## src/rtl/axis_pkt_framer.sv

```systemverilog
// axis_pkt_framer: cuts an untagged AXI-Stream byte stream into packets.
// A packet closes after MAX_PKT_LEN bytes or after IDLE_TIMEOUT idle cycles
// with a byte held. A one-word hold register lets the closing byte be tagged
// with tlast without inserting a bubble.
// Build option: define AXIS_PKT_CHECKSUM_EN to append an XOR trailer beat
// (tlast=1) after the last payload byte of every packet.
module axis_pkt_framer #(
  parameter int unsigned DATA_WIDTH   = 8,
  parameter int unsigned MAX_PKT_LEN  = 16,
  parameter int unsigned IDLE_TIMEOUT = 8
) (
  input  logic                  clk,
  input  logic                  rst_n,
  input  logic [DATA_WIDTH-1:0] s_axis_tdata,
  input  logic                  s_axis_tvalid,
  output logic                  s_axis_tready,
  input  logic                  s_axis_tlast,
  output logic [DATA_WIDTH-1:0] m_axis_tdata,
  output logic                  m_axis_tvalid,
  input  logic                  m_axis_tready,
  output logic                  m_axis_tlast,
  output logic                  pkt_done
);

  localparam int unsigned       CNT_W    = (MAX_PKT_LEN > 1) ? $clog2(MAX_PKT_LEN) : 1;
  localparam int unsigned       IDLE_W   = $clog2(IDLE_TIMEOUT + 1);
  localparam logic [CNT_W-1:0]  CNT_LAST = CNT_W'(MAX_PKT_LEN - 1);
  localparam logic [IDLE_W-1:0] IDLE_MAX = IDLE_W'(IDLE_TIMEOUT);

  logic [DATA_WIDTH-1:0] hold_q, hold_d;
  logic                  hold_valid_q, hold_valid_d;
  logic [CNT_W-1:0]      pkt_cnt_q, pkt_cnt_d;
  logic [IDLE_W-1:0]     idle_cnt_q, idle_cnt_d;
  logic                  committed_q, committed_d;
  logic                  done_q, done_d;

  logic                  force_last;
  logic                  trailer;
  logic                  close_tag;
  logic [DATA_WIDTH-1:0] trl_data;
  logic                  out_valid, out_last, out_hs, payload_hs;
  logic                  in_ready, in_hs;
  logic [DATA_WIDTH-1:0] out_data;
  logic                  unused_tlast;

  // Input stream is untagged; its tlast carries no information.
  assign unused_tlast = s_axis_tlast;

  assign force_last = (pkt_cnt_q == CNT_LAST) | (idle_cnt_q == IDLE_MAX);

`ifdef AXIS_PKT_CHECKSUM_EN
  typedef enum logic {ST_PAYLOAD, ST_TRAILER} state_t;
  state_t                state_q, state_d;
  logic [DATA_WIDTH-1:0] xor_q, xor_d;

  assign trailer   = (state_q == ST_TRAILER);
  assign trl_data  = xor_q;
  // The closing payload byte is untagged; the trailer beat carries tlast.
  assign close_tag = 1'b0;

  // Checksum accumulation and payload/trailer sequencing
  always_comb begin
    state_d = state_q;
    xor_d   = xor_q;
    if (payload_hs) begin
      xor_d = xor_q ^ hold_q;
      if (force_last) state_d = ST_TRAILER;
    end else if (trailer && out_hs) begin
      xor_d   = '0;
      state_d = ST_PAYLOAD;
    end
  end

  // Checksum FSM registers
  always_ff @(posedge clk or negedge rst_n) begin
    if (!rst_n) begin
      state_q <= ST_PAYLOAD;
      xor_q   <= '0;
    end else begin
      state_q <= state_d;
      xor_q   <= xor_d;
    end
  end
`else
  assign trailer   = 1'b0;
  assign trl_data  = '0;
  assign close_tag = force_last;
`endif

  // Output beat selection and both handshakes
  always_comb begin
    if (trailer) begin
      out_valid = 1'b1;
      out_data  = trl_data;
      out_last  = 1'b1;
    end else begin
      // Once offered (committed), valid must persist until the handshake.
      out_valid = hold_valid_q & (committed_q | s_axis_tvalid | force_last);
      out_data  = hold_q;
      out_last  = close_tag;
    end
    out_hs     = out_valid & m_axis_tready;
    payload_hs = out_hs & ~trailer;
    // A payload handshake frees the hold in the same cycle, giving full rate.
    in_ready   = ~hold_valid_q | payload_hs;
    in_hs      = s_axis_tvalid & in_ready;
  end

  // Next-state for hold register, counters and done pulse
  always_comb begin
    hold_d       = hold_q;
    hold_valid_d = hold_valid_q;
    if (in_hs) begin
      hold_d       = s_axis_tdata;
      hold_valid_d = 1'b1;
    end else if (payload_hs) begin
      hold_valid_d = 1'b0;
    end

    committed_d = out_valid & ~m_axis_tready;

    idle_cnt_d = idle_cnt_q;
    if (in_hs || out_hs) begin
      idle_cnt_d = '0;
    end else if (hold_valid_q && !s_axis_tvalid && !committed_q && (idle_cnt_q != IDLE_MAX)) begin
      idle_cnt_d = idle_cnt_q + IDLE_W'(1);
    end

    pkt_cnt_d = pkt_cnt_q;
    if (payload_hs) pkt_cnt_d = force_last ? '0 : pkt_cnt_q + CNT_W'(1);

    done_d = out_hs & out_last;
  end

  // State registers
  always_ff @(posedge clk or negedge rst_n) begin
    if (!rst_n) begin
      hold_q       <= '0;
      hold_valid_q <= 1'b0;
      pkt_cnt_q    <= '0;
      idle_cnt_q   <= '0;
      committed_q  <= 1'b0;
      done_q       <= 1'b0;
    end else begin
      hold_q       <= hold_d;
      hold_valid_q <= hold_valid_d;
      pkt_cnt_q    <= pkt_cnt_d;
      idle_cnt_q   <= idle_cnt_d;
      committed_q  <= committed_d;
      done_q       <= done_d;
    end
  end

  assign m_axis_tvalid = out_valid;
  assign m_axis_tdata  = out_data;
  assign m_axis_tlast  = out_last;
  assign s_axis_tready = in_ready;
  assign pkt_done      = done_q;

endmodule

```

## config.mk

```make
export PLATFORM = asap7
export DESIGN_NAME = axis_pkt_framer
export DESIGN_NICKNAME = d
export VERILOG_FILES = /design/src/rtl/axis_pkt_framer.sv
export SDC_FILE = /design/constraint.sdc
export NUM_CORES = 1
export LEC_CHECK = 0
export BUFFER_PORTS_ARGS = -buffer_cell BUFx3_ASAP7_75t_R
export CORE_ASPECT_RATIO = 2
export CORE_MARGIN = 2
export CORE_UTILIZATION = 45
export CORNER = BC
export CTS_BUF_LIST = BUFx8_ASAP7_75t_R
export CTS_CLUSTER_SIZE = 16
export DETAILED_ROUTE_END_ITERATION = 16
export PLACE_DENSITY = 0.75
export SLEW_MARGIN = 20
export SYNTH_ARGS = -nofsm -noshare
export SYNTH_HDL_FRONTEND = slang
export SYNTH_SLANG_ARGS = --single-unit
```

## constraint.sdc

```tcl
# times in ps, capacitances in fF
create_clock -name clk -period 350 [get_ports clk]
set_clock_uncertainty 5 [all_clocks]
set_input_delay 35 -clock clk [delete_from_list [all_inputs] [get_ports clk]]
set_output_delay 35 -clock clk [all_outputs]
set_load 1 [all_outputs]
```

# Word-level counts from Yosys, hierarchy flattened

Index checks and enable logic that the tools add are counted.

Eq/ne operators: 3
Bitwise gates (word level): 11
Mux-type cells: 5
Reduce and logical (&&, ||, !) cells: 8
Add/subtract/negate cells: 2

Operators by type and width:

| kind                                         | count |
|---|---|
| 2-to-1 mux 4 bit                             | 3 |
| adder 4 x 1 -> 4 bit (second input constant) | 2 |
| == test 4 bit (second input constant)        | 2 |
| AND 1 bit                                    | 5 |
| != test 4 bit (second input constant)        | 1 |
| bitwise OR 1 bit                             | 4 |
| nonzero test 2 bit                           | 2 |
| logical AND 1 bit                            | 3 |
| zero test 1 bit                              | 2 |
| 2-to-1 mux 1 bit                             | 2 |
| inverter 1 bit                               | 2 |
| logical OR 1 bit                             | 1 |

Input bits: 13
Register bits: 19
Word-level logic and storage cells: 35
Output and inout port bits: 12

# Logic depth before layout (Yosys ltp)

Gate-level depths: netlist of run 1.

Depth after elaboration: 9
Depth in mapped cells: 5
Depth with buffers taken out: 4

# Worst setup path before layout of run 1

OpenSTA, ideal clock, no wires.

Path type: register -> output
Start: register idle_cnt_q[1]
End: output port m_axis_tvalid
Required time: 310.0 ps
Cell stages (with the launch flop): 6
Arrival: 152.0 ps
Path buffers: 1
Slack: 158.0 ps
Cells stage by stage: DFFASRHQNx1 > AND2x4 > AO33x2 > BUFx6f > OR2x2 > AND2x2

Longest elaborated chain between the ends: 4

Ends and longest elaborated chain:

| item                   | RTL line | text |
|---|---|---|
| start, declared        | 33       | `logic [IDLE_W-1:0] idle_cnt_q, idle_cnt_d;` |
| start signal, assigned | 148      | `idle_cnt_q <= idle_cnt_d;` |
| == test 4 bit          | 49       | `assign force_last = (pkt_cnt_q == CNT_LAST) \| (idle_cnt_q == IDLE_MAX);` |
| bitwise OR 1 bit       | 49       |  |
| named net m_axis_tlast | 21       | `output logic m_axis_tlast,` |
| bitwise OR 1 bit       | 98       | `out_valid = hold_valid_q & (committed_q \| s_axis_tvalid \| force_last);` |
| AND 1 bit              | 98       |  |
| end, declared          | 19       | `output logic m_axis_tvalid,` |

The timed path passes the listed nets, and every way through them passes these cells.

# Worst setup path in the final report of run 1

Start: register idle_cnt_q[1]
End: output port m_axis_tvalid

Longest elaborated chain between the ends: 4

Ends and longest elaborated chain:

| item             | RTL line |
|---|---|
| == test 4 bit    | 49 |
| bitwise OR 1 bit | 49 |
| bitwise OR 1 bit | 98 |
| AND 1 bit        | 98 |

No other way between the ends.

==> out/qor.txt, run 1 <==
Post-DP HPWL - 232.6 µm
Worst-path maximum fanout - 8
Die Wd - 8.030 µm
Fin. max-slew vios - 0
WL M4 - 32 µm
WP data arrival - 203 ps
CTS Buffer Depth - 2
Clk Latency, worst-skew pair - 34 ps
Initial Util - 0.4738
First-pass GRT wire length - 469 µm
Static Leak - 9.181 nW
Crit path time final - 243.2 ps
Ys Warns - 1
Hold Vio Cnt, Final - 0
Vias per inst - 4.975
M2 Wirelength - 90 µm
Post-Place Cell Area - 18.75 µm²
Period utilization - 0.6947
Clk pin slew, worst setup/hold paths - 11 ps
Int Power - 0.1912 mW
Clock group share of total power - 0.232
Post-Synthesis Cell Area - 14.62 µm²
Dominant cell type by area after synthesis - DFFASRHQNx1
Postcts setup bufs - 0
IO Pins - 25
TritonCTS clock tree - built
Antenna viol nets, final - 0
Top area cells in the synthesized netlist - DFFASRHQNx1 (49%), NAND2x1 (6.6%), OA21x2 (5.6%)
Max-capacitance violation count - 0
Number of CTS-inserted buffers - 3
CTS Hold Buffers Added - 1
Max Fclk - 4113 MHz
Worst hold path class - input port to flip-flop
Fin nets - 155
Worst Max-Slew Pin Slew - 98.87 ps
DR WL/cell - 1.412 µm
CORE AREA - 30.87 µm²
Cts repair resizes - 0
Largest net degree at the start of global routing - 20
Syn avg cell area - 0.1477 µm²
Hold WS - 9.302 ps
Slew headroom - 0.6910
Seq pwr share - 0.419
PortBufs - 23
Setup_tns - 0 ps
VDD IR max - 0.004186 V
Final instance area - 19.39 µm²
Setup WS pre-CTS - 143.7 ps
Gpl congestion - 0.5337
Comb power frac - 0.349
Switch share - 0.3266
Vias in the first global route - 980
Worst path required time - 310 ps
Pre-Repair DR Iteration Count - 3
Fin util - 0.6282
Global route total overflow - 0
Startpoint types - flip-flop
Mapped Cells - 99
Site Rows - 29
First DRT Iteration DRCs - 10
H-Tree Depth - 1
Die area - 96.84 µm²
Synth top area share - 0.4925
Netlist cell types - 26
GRT Resource Usage Total - 0.03705
RSZ-0062 raised after global routing - no
Share of cells above drive strength 1 - 0.3475
Clock Sinks - 19
M3 wire len - 145 µm
Via count - 990
Worst setup EP type - output pin
Diode count - 0
Status - finished clean
Clock root buffer - BUFx8
Final setup violation count - 0
Routed WL - 281 µm
Sw power - 0.09272 mW
Synth Register Bits - 19
PwrDens - 14640 nW/µm²
Sequential area share after synthesis - 0.4925
Final worst slack - 106.8 ps
Area growth from synthesis to layout - 32.60%
Setup CP Type - flip-flop to output pin
DRC - 0
Die height - 12.06 µm
-- cell usage in the layout (no fill, tap or decap) --
master       netlist  layout
BUFx8              0       3
AO33x2             1       1
AND2x2             3       3
AND4x1             3       3
XOR2x2             1       1
OR5x1              1       1
OR4x1              1       1
INVx1             18      19
BUFx2              3       1
NOR2x1             1       1
OAI22x1            2       2
OAI21x1            6       6
AO21x1             2       2
OA221x2            2       2
OA211x2            1       1
NAND2x1           11      11
DFFASRHQNx1       19      19
OR3x1              3       3
AOI21x1            1       1
BUFx3              0      23
OA21x2             8       8
XNOR2x2            1       1
OR2x2              3       3
AND3x1             4       4
TIEHIx1            1      19
OA31x2             1       1
AND2x4             1       1
-- cell usage after synthesis --
| cell type | instances |
|---|---|
| BUFx2 | 3 |
| AO33x2 | 1 |
| DFFASRHQNx1 | 19 |
| INVx1 | 18 |
| BUFx6f | 1 |
| XOR2x2 | 1 |
| OA211x2 | 1 |
| AO21x1 | 2 |
| OR3x1 | 3 |
| AOI21x1 | 1 |
| NAND2x1 | 11 |
| AND2x2 | 3 |
| AND3x1 | 4 |
| XNOR2x2 | 1 |
| OA21x2 | 8 |
| OR2x2 | 3 |
| OR4x1 | 1 |
| NOR2x1 | 1 |
| OR5x1 | 1 |
| TIEHIx1 | 1 |
| OA31x2 | 1 |
| OAI22x1 | 2 |
| AND4x1 | 3 |
| OAI21x1 | 6 |
| AND2x4 | 1 |
| OA221x2 | 2 |
-- worst max-delay path, cell delays in order (launching register included) --
cell	delay, ps
DFFASRHQNx1	57
AND2x4	23
AO33x2	41
OR2x2	21
AND2x2	14
BUFx3	12
-- per-layer routing --
metal  vias up  global-route usage  part of all wire
M1         391                   -                 -
M2         540             0.06341              0.32
M3          48             0.07541              0.52
M4          11             0.02403              0.11
M5           0             0.01844             0.046
M6           0                   0                 0
M7           -                   0                 0
-- metrics by stage --
stage / std cells / power [mW]
final: 199 / 0.2839
after detailed placement: 194 / 0.2197
after CTS: 199 / 0.2856
after floorplan: 117 / 0.1962
after global routing: 199 / 0.2945
after global placement: 194 / 0.2183
-- worst paths after layout --
kind | startpoint | endpoint | slack (ps) | cells after the start
max in group asynchronous | rst_n | pkt_done | 318 | 2
max reg2reg | idle_cnt_q[1] | idle_cnt_q[0] | 152 | 4
max | idle_cnt_q[1] | m_axis_tvalid | 107 | 5
min | s_axis_tdata[7] | hold_q[7] | 9 | 2
min in group asynchronous | rst_n | pkt_cnt_q[2] | 10 | 2
min reg2reg | pkt_cnt_q[2] | pkt_cnt_q[2] | 35 | 1
-- power groups by stage --
stage	Combinational, mW	Clock, mW	Sequential, mW
after floorplan	0.0781	0	0.118
after global placement	0.0982	0	0.120
after detailed placement	0.0992	0	0.121
after CTS	0.0998	0.0666	0.119
after global routing	0.104	0.0693	0.121
final	0.0992	0.0657	0.119
-- final cells by class --
type | instances | area [µm²]
tie | 19 | 0.8311
clock inverter | 1 | 0.04374
fill | 154 | 11.47
timing repair buffer | 24 | 2.085
sequential | 19 | 7.203
multi-input combinational | 57 | 6.226
tap | 58 | 1.691
clock buffer | 3 | 0.5249
inverter | 18 | 0.7873
-- state kept, by name, summed over array words and instances (netlist names) --
signal / count
hold_q: 8
idle_cnt_q: 4
pkt_cnt_q: 4
committed_q: 1
hold_valid_q: 1
pkt_done: 1
-- cells by family (layout without fill, tap and decap cells) --
logic type / Yosys count / in the layout / synth area share
AOI/OAI and AO/OA: 24 / 24 / 0.2084
other: 1 / 19 / 0.002991
DFF: 19 / 19 / 0.4925
buffers and inverters: 22 / 46 / 0.07876
xor gates and xnor gates: 2 / 2 / 0.02193
and+or+nand+nor: 31 / 31 / 0.1954
Note: power is estimated with default switching activity, not from simulation.
==> run 2, diff against run 1 <==
==> constraint.sdc (replaced) <==
# times in ps, capacitances in fF
create_clock -name clk -period 240 [get_ports clk]
set_clock_uncertainty 5 [all_clocks]
set_input_delay 24 -clock clk [delete_from_list [all_inputs] [get_ports clk]]
set_output_delay 24 -clock clk [all_outputs]
set_load 1 [all_outputs]
==> out/qor.txt, run 2 (synthesis results as in run 1) <==
CP max-delay cell - DFFASRHQNx1
Fillcell total - 187
Startpoint types - flip-flop
Max FFs per register - 8
Worst hold path class - input port to flip-flop
Final worst slack - 7.217 ps
Post-Place Cell Area - 18.75 µm²
Worst path required time - 211 ps
Crit path time final - 232.8 ps
Number of CTS-inserted buffers - 3
Largest net degree at the start of global routing - 17
Diode count - 0
RSZ-0062 raised after global routing - no
DP Cell Count - 194
Fin. max-slew vios - 0
WL M4 - 31 µm
Largest registers - hold_q (8), idle_cnt_q (4), pkt_cnt_q (4)
Antenna viol nets, final - 0
CTS Hold Buffers Added - 11
Hold Vio Cnt, Final - 0
Fin util - 0.6519
Hold WS - 1.575 ps
Global route total overflow - 0
Site Rows - 29
Post-DP HPWL - 239.4 µm
Fin nets - 165
PwrDens - 20770 nW/µm²
Period utilization - 0.9699
H-Tree Depth - 1
Cts repair resizes - 0
Area growth from synthesis to layout - 37.58%
Reg-to-reg slack, setup - 41 ps
Gpl congestion - 0.5391
Status - finished clean
DRC - 0
M3 wire len - 162 µm
Clock Sinks - 19
Slew headroom - 0.6881
Postcts setup bufs - 0
M2 Wirelength - 94 µm
Die Wd - 8.030 µm
First-pass GRT wire length - 491 µm
PortBufs - 23
Most frequent cells in the layout - BUFx3 (23), INVx1 (19), DFFASRHQNx1 (19), TIEHIx1 (19)
WP data arrival - 204 ps
Clock root buffer - BUFx8
TritonCTS clock tree - built
Die height - 12.06 µm
Worst Max-Slew Pin Slew - 99.81 ps
Share of cells above drive strength 1 - 0.3907
Max Fclk - 4296 MHz
CP top delay family - simple AND/OR/NAND/NOR gates
Comb power frac - 0.354
Max-capacitance violation count - 0
Clock group share of total power - 0.229
Static Leak - 9.616 nW
GRT Resource Usage Total - 0.03897
DR WL/cell - 1.426 µm
Vias in the first global route - 1064
Setup CP Type - flip-flop to output pin
Setup WS pre-CTS - 43.18 ps
Final instance area - 20.12 µm²
Final setup violation count - 0
Sw power - 0.1364 mW
Via count - 1034
Vias per inst - 4.947
Pre-Repair DR Iteration Count - 2
Clk Latency, worst-skew pair - 34 ps
Switch share - 0.3263
Routed WL - 298 µm
Clk pin slew, worst setup/hold paths - 11 ps
Non-Filler Instances - 209
Most common cell after layout, fill and taps aside - BUFx3
Worst-path maximum fanout - 8
Die area - 96.84 µm²
Setup_tns - 0 ps
CORE AREA - 30.87 µm²
Biggest register - hold_q
CTS Buffer Depth - 2
VDD IR max - 0.005092 V
Crit-path cells - AND2x4, AO33x2, OR2x2, AND2x2, BUFx3
Slowest stage delay, CP - 57 ps
Total power - 0.4179 mW
Initial Util - 0.4738
First DRT Iteration DRCs - 56
Int Power - 0.2815 mW
IO Pins - 25
Seq pwr share - 0.416
Worst setup EP type - output pin
CP bufs+invs - 1
## run 2: cell count changes in the layout (fill, tap and decap cells not counted), sizes merged
| cell | before | now |
|---|---|---|
| BUF | 27 | 37 |
## run 2: path summary, 6_finish.rpt
| check | startpoint | endpoint | cells after the start |
|---|---|---|---|
| setup / recovery | idle_cnt_q[1] | m_axis_tvalid | 5 |
| hold / removal | s_axis_tvalid | hold_valid_q | 2 |
| setup reg to reg | idle_cnt_q[1] | idle_cnt_q[0] | 4 |
| hold reg to reg | pkt_cnt_q[2] | pkt_cnt_q[2] | 1 |
| max in group asynchronous | rst_n | hold_q[1] | 4 |
| min in group asynchronous | rst_n | pkt_cnt_q[2] | 3 |
## run 2: metal layers
layer,share of wire,GRT usage,vias up
M7,0,0,-
M6,0,0,0
M5,0.034,0.01557,0
M4,0.10,0.02527,11
M3,0.54,0.08522,40
M2,0.32,0.06305,572
M1,-,-,411
## run 2: power by group through the flow
stage | Clock [mW] | Sequential, mW | Combinational (mW)
floorplan | 0 | 0.172 | 0.114
global placement | 0 | 0.176 | 0.143
detailed placement | 0 | 0.177 | 0.145
CTS | 0.0960 | 0.174 | 0.150
global route | 0.101 | 0.177 | 0.156
finish | 0.0958 | 0.174 | 0.148
## run 2: final cells by class
type / instances / area (µm²) / area share
Clock buffer: 3 / 0.5249 / 0.02609
Clock inverter: 1 / 0.04374 / 0.002174
Inverter: 18 / 0.7873 / 0.03913
Multi-Input combinational cell: 57 / 6.226 / 0.3094
Sequential cell: 19 / 7.203 / 0.3580
Tap cell: 58 / 1.691 / 0.08406
Tie cell: 19 / 0.8311 / 0.04130
Timing Repair Buffer: 34 / 2.814 / 0.1399
==> run 3, diff against run 2 <==
==> constraint.sdc (replaced) <==
# times in ps, capacitances in fF
create_clock -name clk -period 245 [get_ports clk]
set_clock_uncertainty 5 [all_clocks]
set_input_delay 24.5 -clock clk [delete_from_list [all_inputs] [get_ports clk]]
set_output_delay 24.5 -clock clk [all_outputs]
set_load 1 [all_outputs]
==> out/qor.txt, run 3 (synthesis results as in run 1) <==
Antenna viol nets, final - 0
Slew headroom - 0.6885
Vias per inst - 5.105
PortBufs - 23
Pre-Repair DR Iteration Count - 2
Area growth from synthesis to layout - 37.58%
Fin. max-slew vios - 0
CP Launch Point - idle_cnt_q[1]
Final worst slack - 11.21 ps
Initial Util - 0.4738
Top layer reached by signal wires - M5
Static Leak - 9.616 nW
Die height - 12.06 µm
Most common cell after layout, fill and taps aside - BUFx3
Number of CTS-inserted buffers - 3
Clock Sinks - 19
Biggest register - hold_q
Clk pin slew, worst setup/hold paths - 11 ps
Post-Place Cell Area - 18.75 µm²
Gpl congestion - 0.5388
Final instance area - 20.12 µm²
Largest registers - hold_q (8), idle_cnt_q (4), pkt_cnt_q (4)
M3 wire len - 159 µm
Largest net degree at the start of global routing - 17
Worst-path maximum fanout - 8
Worst hold path class - input port to flip-flop
Hold path cells - 2
First DRT Iteration DRCs - 49
Setup_tns - 0 ps
Cts repair resizes - 0
Die area - 96.84 µm²
Setup CP Type - flip-flop to output pin
RSZ-0062 raised after global routing - no
Fin nets - 165
Multi-input gate area - 6.226 µm²
Site Rows - 29
Max Fclk - 4277 MHz
TritonCTS clock tree - built
Max FFs per register - 8
Startpoint types - flip-flop
Hold Vio Cnt, Final - 0
WP data arrival - 204 ps
Setup WS pre-CTS - 47.75 ps
DR WL/cell - 1.402 µm
Routed WL - 293 µm
Global route total overflow - 0
CTS Buffer Depth - 2
IO Pins - 25
Worst reg-to-reg path cell count - 4
H-Tree Depth - 1
Postcts setup bufs - 0
Worst Max-Slew Pin Slew - 99.69 ps
Via count - 1067
WL M4 - 37 µm
Worst setup EP type - output pin
HP Start - s_axis_tvalid
First-pass GRT wire length - 495 µm
Worst path required time - 216 ps
Final setup violation count - 0
Clk Latency, worst-skew pair - 34 ps
Diode count - 0
Share of cells above drive strength 1 - 0.3907
Post-DP HPWL - 238.7 µm
GRT Resource Usage Total - 0.03817
CORE AREA - 30.87 µm²
Max-capacitance violation count - 0
VDD IR max - 0.005912 V
Vias in the first global route - 1046
Reg area - 7.203 µm²
RR Startpoint - idle_cnt_q[1]
M2 Wirelength - 88 µm
PwrDens - 20350 nW/µm²
Most frequent cells in the layout - BUFx3 (23), INVx1 (19), DFFASRHQNx1 (19), TIEHIx1 (19)
DRC - 0
Crit path time final - 233.8 ps
Status - finished clean
Period utilization - 0.9543
Total power - 0.4094 mW
Fillcell total - 174
Die Wd - 8.030 µm
Clock root buffer - BUFx8
## run 3: worst max-delay path, stage by stage (launching register included)
cell	delay, ps
DFFASRHQNx1	57
AND2x4	23
AO33x2	42
OR2x2	21
AND2x2	14
BUFx3	12
## run 3: path summary, 6_finish.rpt
| check | to | slack, ps |
|---|---|---|
| worst max-delay path | m_axis_tvalid | 11 |
| worst min-delay path | hold_valid_q | 2 |
| worst max register to register | idle_cnt_q[0] | 45 |
| worst min register to register | pkt_cnt_q[2] | 34 |
| max in group asynchronous | hold_q[2] | 191 |
| min in group asynchronous | pkt_cnt_q[1] | 9 |
## run 3: per-layer routing
metal  GRT usage  vias up
M5       0.01434        0
M2       0.06330      594
M7             0        -
M1             -      411
M4       0.02568       11
M3       0.08216       51
M6             0        0
## run 3: repair_timing
| action | CTS | global route |
|---|---|---|
| endpoints found under the setup margin | 0 | 0 |
| hold buffers | 10 | 1 |
| hold endpoints to repair | 26 | 1 |
## run 3: power breakdown
group          internal, mW  switching, mW
registers             0.139         0.0320
logic                0.0804         0.0650
clock network        0.0565         0.0366
total                 0.276          0.134
## run 3: cell type report
class	instances	area share
sequential	19	0.3580
clock inverter	1	0.002174
clock buffer	3	0.02609
timing repair buffer	34	0.1399
tie	19	0.04130
tap	58	0.08406
multi-input combinational	57	0.3094
inverter	18	0.03913
## run 3: through the flow
stage	hold slack (ps)	cells	utilization
floorplan	2.597	117	-
global placement	23.20	194	0.6075
detailed placement	23.28	194	0.6075
CTS	0.2383	208	0.6495
global route	2.371	209	0.6519
finish	1.679	209	0.6519
